File: src/rtl/addsub32_seq.sv
// Operand/result register stage around a combinational ripple add/sub.
// Optional feature macro: STICKY_OVF_EN (accumulated overflow flag with synchronous clear).
module addsub32_seq #(
  parameter int WIDTH  = 32,
  parameter int SETTLE = 8
) (
  input  logic             clk,
  input  logic             rst_n,
  input  logic             in_valid,
  output logic             in_ready,
  input  logic [WIDTH-1:0] in_a,
  input  logic [WIDTH-1:0] in_b,
  input  logic             in_sub,
  output logic [WIDTH-1:0] add_a,
  output logic [WIDTH-1:0] add_b,
  output logic             add_sub,
  input  logic [WIDTH-1:0] add_ans,
  input  logic             add_cout,
  input  logic             add_v,
  output logic             out_valid,
  input  logic             out_ready,
  output logic [WIDTH-1:0] out_ans,
  output logic             out_cout,
  output logic             out_v,
  output logic             ovf_sticky,
  input  logic             ovf_clr
);

  typedef enum logic [1:0] {
    S_IDLE   = 2'd0,
    S_SETTLE = 2'd1,
    S_HOLD   = 2'd2
  } state_t;

  localparam logic [7:0] LP_CNT_INIT = 8'(SETTLE - 1);

  state_t           r_state;
  state_t           w_state_next;
  logic [7:0]       r_cnt;
  logic [7:0]       w_cnt_next;
  logic             w_accept;
  logic             w_capture;
  logic             w_consume;
  logic [WIDTH-1:0] r_add_a;
  logic [WIDTH-1:0] r_add_b;
  logic             r_add_sub;
  logic [WIDTH-1:0] r_out_ans;
  logic             r_out_cout;
  logic             r_out_v;
  logic             r_out_valid;

  always_ff @(posedge clk or negedge rst_n) begin
    if (!rst_n) begin
      r_state <= S_IDLE;
      r_cnt   <= 8'd0;
    end else begin
      r_state <= w_state_next;
      r_cnt   <= w_cnt_next;
    end
  end

  always_comb begin
    w_state_next = r_state;
    w_cnt_next   = r_cnt;
    w_accept     = 1'b0;
    w_capture    = 1'b0;
    w_consume    = 1'b0;
    case (r_state)
      S_IDLE: begin
        if (in_valid) begin
          w_accept     = 1'b1;
          w_cnt_next   = LP_CNT_INIT;
          w_state_next = S_SETTLE;
        end
      end
      S_SETTLE: begin
        // Adder outputs are only trusted once the full ripple window has elapsed.
        if (r_cnt == 8'd0) begin
          w_capture    = 1'b1;
          w_state_next = S_HOLD;
        end else begin
          w_cnt_next = r_cnt - 8'd1;
        end
      end
      S_HOLD: begin
        if (out_ready) begin
          w_consume    = 1'b1;
          w_state_next = S_IDLE;
        end
      end
      default: begin
        w_state_next = S_IDLE;
      end
    endcase
  end

  always_ff @(posedge clk or negedge rst_n) begin
    if (!rst_n) begin
      r_add_a   <= '0;
      r_add_b   <= '0;
      r_add_sub <= 1'b0;
    end else if (w_accept) begin
      r_add_a   <= in_a;
      r_add_b   <= in_b;
      r_add_sub <= in_sub;
    end
  end

  always_ff @(posedge clk or negedge rst_n) begin
    if (!rst_n) begin
      r_out_ans   <= '0;
      r_out_cout  <= 1'b0;
      r_out_v     <= 1'b0;
      r_out_valid <= 1'b0;
    end else begin
      if (w_capture) begin
        r_out_ans   <= add_ans;
        r_out_cout  <= add_cout;
        r_out_v     <= add_v;
        r_out_valid <= 1'b1;
      end else if (w_consume) begin
        r_out_valid <= 1'b0;
      end
    end
  end

`ifdef STICKY_OVF_EN
  logic r_ovf_sticky;

  // A new overflow on the same edge as a clear must not be lost.
  always_ff @(posedge clk or negedge rst_n) begin
    if (!rst_n) begin
      r_ovf_sticky <= 1'b0;
    end else if (w_capture && add_v) begin
      r_ovf_sticky <= 1'b1;
    end else if (ovf_clr) begin
      r_ovf_sticky <= 1'b0;
    end
  end

  assign ovf_sticky = r_ovf_sticky;
`else
  logic w_unused_ovf_clr;
  assign w_unused_ovf_clr = ovf_clr;
  assign ovf_sticky       = 1'b0;
`endif

  assign in_ready  = (r_state == S_IDLE);
  assign add_a     = r_add_a;
  assign add_b     = r_add_b;
  assign add_sub   = r_add_sub;
  assign out_valid = r_out_valid;
  assign out_ans   = r_out_ans;
  assign out_cout  = r_out_cout;
  assign out_v     = r_out_v;

endmodule

File: config.mk
export PLATFORM = asap7
export DESIGN_NAME = addsub32_seq
export DESIGN_NICKNAME = d
export VERILOG_FILES = /design/src/rtl/addsub32_seq.sv
export SDC_FILE = /design/constraint.sdc
export NUM_CORES = 1
export LEC_CHECK = 0
export ABC_CLOCK_PERIOD_IN_PS = 390
export BUFFER_PORTS_ARGS = -buffer_cell BUFx2_ASAP7_75t_R
export CAP_MARGIN = 0
export CORE_MARGIN = 0.5
export CORE_UTILIZATION = 51
export CORNER = TC
export CTS_CLUSTER_SIZE = 14
export DETAILED_ROUTE_END_ITERATION = 16
export GPL_TIMING_DRIVEN = 1
export HOLD_SLACK_MARGIN = 8.0
export PLACE_DENSITY = 0.86
export SYNTH_ARGS = -nofsm -noshare
export SYNTH_HDL_FRONTEND = slang
export SYNTH_SLANG_ARGS = --single-unit
File: constraint.sdc
# times in ps, capacitances in fF
create_clock -name clk -period 390 [get_ports clk]
set_clock_uncertainty 20 [all_clocks]
set_input_delay 19.5 -clock clk [delete_from_list [all_inputs] [get_ports clk]]
set_output_delay 19.5 -clock clk [all_outputs]
set_load 5 [all_outputs]
==> results of run 1 <==
## layout make-up
class                           count  area share
Timing Repair Buffer              582       0.354
Sequential cell                   110       0.346
Multi-Input combinational cell    237       0.185
Tie cell                          111      0.0402
Inverter                          109      0.0395
Tap cell                           86      0.0208
Clock buffer                       14      0.0137
Clock inverter                      2     0.00121
## Yosys cell counts, drive strengths merged
library cell	n	area, um^2
AND2	5	0.437
AND3	38	3.32
AND4	5	0.510
AND5	1	0.292
AO21	101	9.27
AO211	1	0.233
AOI21	1	0.117
AOI211	1	0.175
BUF	27	2.30
DFFASRHQN	110	41.7
INV	109	4.77
NAND2	4	0.408
NOR2	67	5.92
NOR3	1	0.160
OA21	1	0.102
OA211	1	0.117
OA22	3	0.437
OAI21	3	0.350
OAI22	2	0.292
OR3	2	0.175
TIEHI	1	0.0437
TIELO	1	0.0437
## placed cells by master, fill, tap and decap left out, drive strengths merged, types with 2 or more instances in the layout
cell / synthesis / final
OR3: 2 / 2
AND3: 38 / 38
BUF: 27 / 596
AO21: 101 / 101
OAI21: 3 / 3
INV: 109 / 111
DFFASRHQN: 110 / 110
NAND2: 4 / 4
OA22: 3 / 3
OAI22: 2 / 2
NOR2: 67 / 67
TIEHI: 1 / 110
AND4: 5 / 5
AND2: 5 / 5
## final timing paths
| kind | end | start | slack, ps |
|---|---|---|---|
| worst max-delay path | out_ans[6] | r_cnt[4] | 49 |
| worst min-delay path | out_valid | out_ready | 11 |
| worst max register to register | out_ans[6] | r_cnt[4] | 49 |
| min in group asynchronous | add_b[22] | rst_n | 20 |
| worst min register to register | out_valid | out_valid | 35 |
| max in group asynchronous | add_b[20] | rst_n | 263 |
## metrics by stage
step	setup slack (ps)	instances	total power [W]	hold WS (ps)	util
floorplan	110	594	0.00127	-21.7	-
global placement	80.5	863	0.00148	24.1	0.671
detailed placement	76.9	863	0.00149	24.2	0.671
CTS	72.9	1056	0.00179	-49.7	0.779
global route	40.7	1251	0.00195	9.17	0.883
finish	48.5	1251	0.00190	10.8	0.883
## kinds of logic after synthesis
logic type             count (synthesis)  share of synthesized area
buffers and inverters                136                     0.0993
AND/OR/NAND/NOR                      123                      0.158
other                                  2                    0.00123
AO/OA/AOI/OAI                        114                      0.156
flip-flops                           110                      0.586
## flip-flops by register name (all words and copies together) (netlist names)
signal,flops
out_ans,32
r_cnt,8
add_sub,1
out_valid,1
out_v,1
out_cout,1
add_b,32
add_a,32
r_state,2
## per-layer routing
metal  global-route usage  routed length (um)  up-vias
M4                 0.0330                 250      189
M7                      0                   8        -
M2                  0.265                 598     3927
M6                      0                   1        4
M5                 0.0611                 129        4
M1                      -                   -     2735
M3                  0.315                1430      754
## critical path, delay by kind of cell, from the launching register on
kind	cells	cell delay, ps
AND/OR/NAND/NOR	3	134
flip-flops	1	74
AO/OA/AOI/OAI	1	15
buffers and inverters	2	72
## power by group through the flow
stage | combinational (W) | sequential, W | clock [W]
2_1_floorplan | 0.000647 | 0.000623 | 0
3_3_place_gp | 0.000846 | 0.000633 | 0
3_5_place_dp | 0.000854 | 0.000637 | 0
4_1_cts | 0.000979 | 0.000627 | 0.000184
5_1_grt | 0.00111 | 0.000646 | 0.000196
6_report | 0.00108 | 0.000640 | 0.000187
==> impl_metrics.csv, run 1 <==
group,metric,value,unit
status,status,"completed",
floorplan,core_area,137,um^2
cells_and_area,diodes,0,
setup_path,cp_slowest_cell,"DFFASRHQNx1",
setup_path,crit_path_start_kind,"register",
placed_design,placed_cell_area,91.8,um^2
setup_path,crit_arrival,371,ps
timing,finalHoldViolCount,0,
yosys,syn_avg_cell_area,0.147,um^2
clock_network,clk_path_buf_depth,2,
yosys,yosysWarnings,1,
worst_hold_path,hold_class,"in2reg",
setup_path,crit_fanout,36,
route,ant_nets,0,
cells_and_area,seqCellArea,41.7,um^2
pwr,p_sw_frac,0.432,
clock_network,hold_buffers,177,
placed_design,routabilityCongestion,0.567,
timing,max_slew.worst_pin.slew,235,ps
pwr,power.switching,0.000823,W
pwr,clkPwrFrac,0.098,
global_route,grt_overflow,0,
floorplan,initial_core_util,0.521,
floorplan,num_rows,43,
yosys,syn_inst,485,
clock_network,htree_levels,3,
pwr,power_leakage,86.9,nW
timing,min_period,341,ps
cells_and_area,fin_area,121,um^2
floorplan,die_w,12.8,um
setup_path,cp_slowest_stage_delay,74,ps
floorplan,dieArea,164,um^2
timing,final-setup-viol-count,0,
timing,fmaxAchievable,2.93,GHz
clock_network,cts.repair.resized,0,
pwr,power.internal,0.00108,W
timing,rsz0062_at_grt,"false",
route,first_iter_violations,246,
clock_network,cts_made_buffers,9,
global_route,grt_max_degree,87,
setup_path,cp.required,420,ps
clock_network,root_buffer,"BUFx4",
yosys,syn_area,71.2,um^2
cells_and_area,n_fill_cell,469,
cells_and_area,syn_to_final_growth,69.5,%
worst_hold_path,hold_depth,6,
floorplan,die_h,12.8,um
route,drt-total-wl,2.42,mm
route,dr.pass1.iters,4,
yosys,ys_ff_latch,110,
yosys,seq_area_frac_synth,0.586,
pwr,seqPwrFrac,0.337,
timing,maxSlewViolCount,0,
pwr,power_frac_comb,0.565,
setup_path,worstSetupEndpointType,"register",
clock_network,clk_pin_slew,30,ps
timing,finalCritPeriodShare,0.876,
route,viasPerCell,6.09,
clock_network,clock-sinks,110,
global_route,grt_pass1_wl,2.89,mm
timing,tns,0,ps
pwr,power.density,15800,nW/um^2
route,drc,0,
global_route,grt_use_total,0.138,
clock_network,postCtsSetupRepairBufs,0,
yosys,yosysUniqueCellTypes,28,
run,max_cap_viol_count,0,
setup_path,crit_type,"reg2reg",
setup_path,crit_chain,"AND4x1 > AND5x2 > BUFx3 > AND3x1 > BUFx2 > AO21x2",
floorplan,ios,206,
route,vias,7613,
pwr,vdd_drop_max,7.32,mV
clock_network,cts_tree,"built",
placed_design,io_buffer_count,203,
clock_network,clock_latency,67,ps
global_route,grt_pass1_vias,6338,
setup_path,rr_worst_depth,6,
cells_and_area,layout.nets,1264,
cells_and_area,drive_above_1_share,0.551,
cells_and_area,multi_input_area,22.3,um^2
timing,relSlewSlack,0.265,
route,wl_per_cell,1.93,um
placed_design,hpwl,1.05,mm
(Power assumes the default switching activity.)
==> inputs of run 2 (changes only) <==
--- a/config.mk
+++ b/config.mk
@@ -15,7 +15,7 @@
 export DETAILED_ROUTE_END_ITERATION = 16
 export GPL_TIMING_DRIVEN = 1
 export HOLD_SLACK_MARGIN = 8.0
-export PLACE_DENSITY = 0.86
+export PLACE_DENSITY = 0.9
 export SYNTH_ARGS = -nofsm -noshare
 export SYNTH_HDL_FRONTEND = slang
 export SYNTH_SLANG_ARGS = --single-unit
==> run 2 against run 1 <==
Effect of this change:
- maximum frequency decreased by 7.1%
- register-to-register slack lost 26 ps
- worst setup slack got worse by 26 ps
- critical path depth decreased by 1
- first-iteration DRC count fell by 28%
- clock power fell by 3%
- total power down 0.27%
- critical path type unchanged
- critical endpoint is now add_b[15]
==> impl_metrics.csv, run 2 (same netlist as run 1, synthesis figures left out) <==
group,metric,value,unit
timing,tns,0,ps
clock_network,clk_pin_slew,31,ps
placed_design,hpwl,1.08,mm
timing,maxSlewViolCount,0,
clock_network,clk_path_buf_depth,2,
route,viasPerCell,6.12,
clock_network,clock-sinks,110,
floorplan,dieArea,164,um^2
timing,final-setup-viol-count,0,
clock_network,cts_made_buffers,9,
timing,max_slew.worst_pin.slew,235,ps
global_route,grt_max_degree,101,
pwr,vdd_drop_max,7.56,mV
route,wl_per_cell,1.98,um
timing,worst_hold_slack,12.0,ps
pwr,power.switching,0.000822,W
cells_and_area,layout.nets,1264,
placed_design,routabilityCongestion,0.568,
cells_and_area,syn_to_final_growth,69.6,%
floorplan,core_area,137,um^2
clock_network,cts.repair.resized,0,
cells_and_area,fin_area,121,um^2
route,vias,7659,
route,drc,0,
worst_hold_path,hold_class,"in2reg",
global_route,grt_pass1_vias,6509,
cells_and_area,instances_no_fill,1251,
timing,finalHoldViolCount,0,
setup_path,crit_arrival,412,ps
run,max_cap_viol_count,0,
placed_design,placed_cell_area,91.8,um^2
pwr,power.internal,0.00108,W
placed_design,io_buffer_count,203,
cells_and_area,final_cell_mix,"BUFx2, DFFASRHQNx1, TIEHIx1",
status,status,"completed",
cells_and_area,diodes,0,
clock_network,hold_buffers,178,
setup_path,crit_fanout,100,
setup_path,cp.required,434,ps
placed_design,dp_cells,863,
cells_and_area,drive_above_1_share,0.551,
pwr,power_frac_comb,0.566,
pwr,seqPwrFrac,0.339,
route,drt-total-wl,2.48,mm
pwr,p_sw_frac,0.433,
pwr,power_leakage,87.0,nW
timing,fmaxAchievable,2.72,GHz
route,dr.pass1.iters,4,
pwr,power,0.00190,W
timing,finalCritPeriodShare,0.943,
cells_and_area,n_fill_cell,461,
pwr,power.density,15700,nW/um^2
setup_path,crit_path_start_kind,"register",
floorplan,initial_core_util,0.521,
clock_network,root_buffer,"BUFx4",
floorplan,die_w,12.8,um
pwr,clkPwrFrac,0.096,
setup_path,worstSetupEndpointType,"register",
setup_path,ff2ff_setup_slack,22,ps
clock_network,postCtsSetupRepairBufs,0,
clock_network,cts_tree,"built",
timing,relSlewSlack,0.266,
clock_network,htree_levels,3,
timing,min_period,368,ps
floorplan,num_rows,43,
cells_and_area,final_common_cell,"BUFx2",
setup_path,crit_type,"reg2reg",
floorplan,die_h,12.8,um
route,first_iter_violations,176,
global_route,grt_use_total,0.141,
global_route,grt_overflow,0,
floorplan,ios,206,
global_route,grt_pass1_wl,2.94,mm
timing,rsz0062_at_grt,"false",
route,ant_nets,0,
clock_network,clock_latency,68,ps
==> run 2: power groups by stage <==
stage	sequential [W]	combinational, W	clock, W
detailed placement	0.000638	0.000856	0
floorplan	0.000623	0.000647	0
global route	0.000648	0.00110	0.000191
CTS	0.000628	0.000980	0.000178
finish	0.000642	0.00107	0.000181
global placement	0.000633	0.000845	0
==> run 2: layout make-up <==
cell class              instances  area (um^2)  share of cell area
multi-input cells             237         22.3               0.185
clock buffers                  14         1.55              0.0128
flip-flops and latches        110         41.7               0.345
repair buffers                582         42.9               0.355
tie cells                     111         4.86              0.0402
inverters                     109         4.77              0.0395
well taps                      86         2.51              0.0208
clock inverters                 2        0.160             0.00133
==> run 2: path summary, 6_finish.rpt <==
| check | startpoint | end | cells after the start |
|---|---|---|---|
| hold reg to reg | out_valid | out_valid | 1 |
| setup reg to reg | r_state[1] | add_b[15] | 5 |
| min in group asynchronous | rst_n | add_b[2] | 6 |
| max in group asynchronous | rst_n | out_ans[7] | 6 |
| setup / recovery | r_state[1] | add_b[15] | 5 |
| hold / removal | out_ready | out_valid | 6 |
==> run 2: per-stage QoR <==
stage                     utilization  worst slack, ps
after detailed placement        0.672             68.0
final                           0.883             22.4
after floorplan                     -              110
after global routing            0.883             29.4
after CTS                       0.779             62.7
after global placement          0.672             73.6
==> run 2: per-layer routing <==
layer / track usage / wire length (um) / part of all wire / vias to the layer above
M2: 0.260 / 598 / 0.24 / 3887
M7: 0 / 8 / 0.0032 / -
M6: 0 / 3 / 0.0012 / 6
M3: 0.326 / 1400 / 0.56 / 788
M5: 0.0688 / 203 / 0.082 / 8
M4: 0.0303 / 266 / 0.11 / 235
M1: - / - / - / 2735
==> run 2: worst max-delay path, cell delays in order (launching register included) <==
cell	delay, ps
DFFASRHQNx1	96
AND3x1	47
BUFx10	37
NOR2x1	39
AO21x1	30
BUFx2	22
==> inputs of run 3 (changes only) <==
--- a/config.mk
+++ b/config.mk
@@ -16,6 +16,7 @@
 export GPL_TIMING_DRIVEN = 1
 export HOLD_SLACK_MARGIN = 8.0
 export PLACE_DENSITY = 0.9
+export REMOVE_ABC_BUFFERS = 1
 export SYNTH_ARGS = -nofsm -noshare
 export SYNTH_HDL_FRONTEND = slang
 export SYNTH_SLANG_ARGS = --single-unit
==> run 3 against run 2 <==
Effect of this change:
- sequential cell count is the same
- final cell count is essentially flat
- largest cell class unchanged
- critical path depth grew 2
- sequential share of layout area grew 0.058 points
- register-to-register slack is essentially flat
- worst setup slack lost 0.096 ps
- sequential power is essentially flat
- combinational power is essentially flat
- cell area shrank 0.17%
- maximum frequency is essentially flat
- non-clock buffer count shrank 1
==> impl_metrics.csv, run 3 (same netlist as run 1, synthesis figures left out) <==
group,metric,value,unit
setup_path,cp.required,422,ps
placed_design,routabilityCongestion,0.596,
global_route,grt_pass1_wl,2.89,mm
cells_and_area,syn_to_final_growth,69.3,%
timing,final-setup-viol-count,0,
setup_path,crit_type,"reg2reg",
route,ant_nets,0,
global_route,grt_pass1_vias,6252,
pwr,power_leakage,86.7,nW
route,drc,0,
clock_network,cts_tree,"built",
floorplan,initial_core_util,0.521,
placed_design,dp_cells,861,
setup_path,worstSetupEndpointType,"register",
clock_network,cts_made_buffers,9,
route,wl_m3,1.31,mm
setup_path,crit_fanout,34,
floorplan,core_area,137,um^2
clock_network,postCtsSetupRepairBufs,0,
floorplan,dieArea,164,um^2
route,drt-total-wl,2.46,mm
setup_path,crit_path_frequent_cell,"BUFx2",
route,dr.pass1.iters,4,
setup_path,crit_arrival,400,ps
cells_and_area,instances_no_fill,1250,
route,wl_m4,400,um
global_route,grt_use_total,0.135,
clock_network,clock_latency,66,ps
timing,fmaxAchievable,2.72,GHz
clock_network,root_buffer,"BUFx4",
cells_and_area,diodes,0,
placed_design,io_buffer_count,203,
setup_path,cp_slowest_stage_delay,75,ps
cells_and_area,final_cell_mix,"BUFx2, DFFASRHQNx1, TIEHIx1",
timing,min_period,368,ps
pwr,vdd_drop_max,7.07,mV
setup_path,crit_path_start_kind,"register",
cells_and_area,layout.nets,1263,
timing,rsz0062_at_grt,"false",
timing,finalCritPeriodShare,0.943,
clock_network,clk_path_buf_depth,2,
timing,max_slew.worst_pin.slew,202,ps
cells_and_area,utilization,0.882,
cells_and_area,drive_above_1_share,0.551,
clock_network,htree_levels,3,
route,vias,7732,
floorplan,ios,206,
worst_hold_path,hold_class,"in2reg",
clock_network,clock-sinks,110,
placed_design,hpwl,1.08,mm
global_route,grt_overflow,0,
route,first_iter_violations,273,
setup_path,crit_chain,"AND4x1 > AND5x2 > BUFx3 > AND3x1 > BUFx2 > AO21x1 > BUFx2",
floorplan,num_rows,43,
global_route,grt_max_degree,91,
route,drt-m2-wl,654,um
timing,relSlewSlack,0.369,
pwr,power.density,15700,nW/um^2
timing,maxSlewViolCount,0,
status,status,"completed",
run,max_cap_viol_count,0,
cells_and_area,final_common_cell,"BUFx2",
clock_network,clk_pin_slew,30,ps
floorplan,die_w,12.8,um
cells_and_area,n_fill_cell,399,
cells_and_area,fin_area,121,um^2
route,viasPerCell,6.19,
route,wl_per_cell,1.96,um
timing,finalHoldViolCount,0,
placed_design,placed_cell_area,91.6,um^2
floorplan,die_h,12.8,um
setup_path,cp_slowest_cell,"DFFASRHQNx1",
-- run 3: path summary, 6_finish.rpt --
| path | to | slack [ps] | startpoint | depth (start not counted) |
|---|---|---|---|---|
| min reg2reg | out_valid | 36 | out_valid | 1 |
| max | out_cout | 22 | r_cnt[4] | 7 |
| min | out_valid | 13 | out_ready | 6 |
| min in group asynchronous | add_a[29] | 13 | rst_n | 6 |
| max in group asynchronous | out_ans[16] | 274 | rst_n | 5 |
| max reg2reg | out_cout | 22 | r_cnt[4] | 7 |
-- run 3: area by class of cell --
cell class	count	area [um^2]	area share
repair buffers	581	42.7	0.354
flip-flops and latches	110	41.7	0.346
multi-input cells	237	22.3	0.185
tie cells	111	4.86	0.0403
inverters	109	4.77	0.0396
well taps	86	2.51	0.0208
clock buffers	14	1.55	0.0128
clock inverters	2	0.160	0.00133
-- run 3: worst max-delay path, delay by kind of cell (launching register included) --
family | cells | cell delay [ps]
AO/OA/AOI/OAI | 1 | 17
flip-flops | 1 | 75
buffers and inverters | 3 | 92
AND/OR/NAND/NOR | 3 | 141
-- run 3: through the flow --
stage	hold slack, ps	setup WS (ps)	TNS [ps]	power (W)
2_1_floorplan	-21.7	-360	-22038	0.00128
4_1_cts	-49.3	64.1	0	0.00178
3_5_place_dp	21.8	72.6	0	0.00149
3_3_place_gp	20.9	76.0	0	0.00148
6_report	12.6	22.3	0	0.00190
5_1_grt	10.3	16.0	0	0.00194
-- run 3: layer usage --
metal / up-vias / GRT usage / share of wire
M1: 2733 / - / -
M2: 3889 / 0.309 / 0.27
M3: 984 / 0.275 / 0.53
M4: 126 / 0.0411 / 0.16
M5: 0 / 0.0404 / 0.036
M6: 0 / 0 / 0
M7: - / 0 / 0
-- run 3: what timing repair did --
action | 4_1_cts | 5_1_grt
endpoints found under the setup margin | 0 | 0
resized for setup | 0 | 0
hold buffers | 176 | 197
endpoints found under the hold margin | 144 | 101
-- run 3: power breakdown --
part           switching, W  internal, W
clock              0.000107    0.0000731
combinational      0.000602     0.000474
sequential         0.000112     0.000527
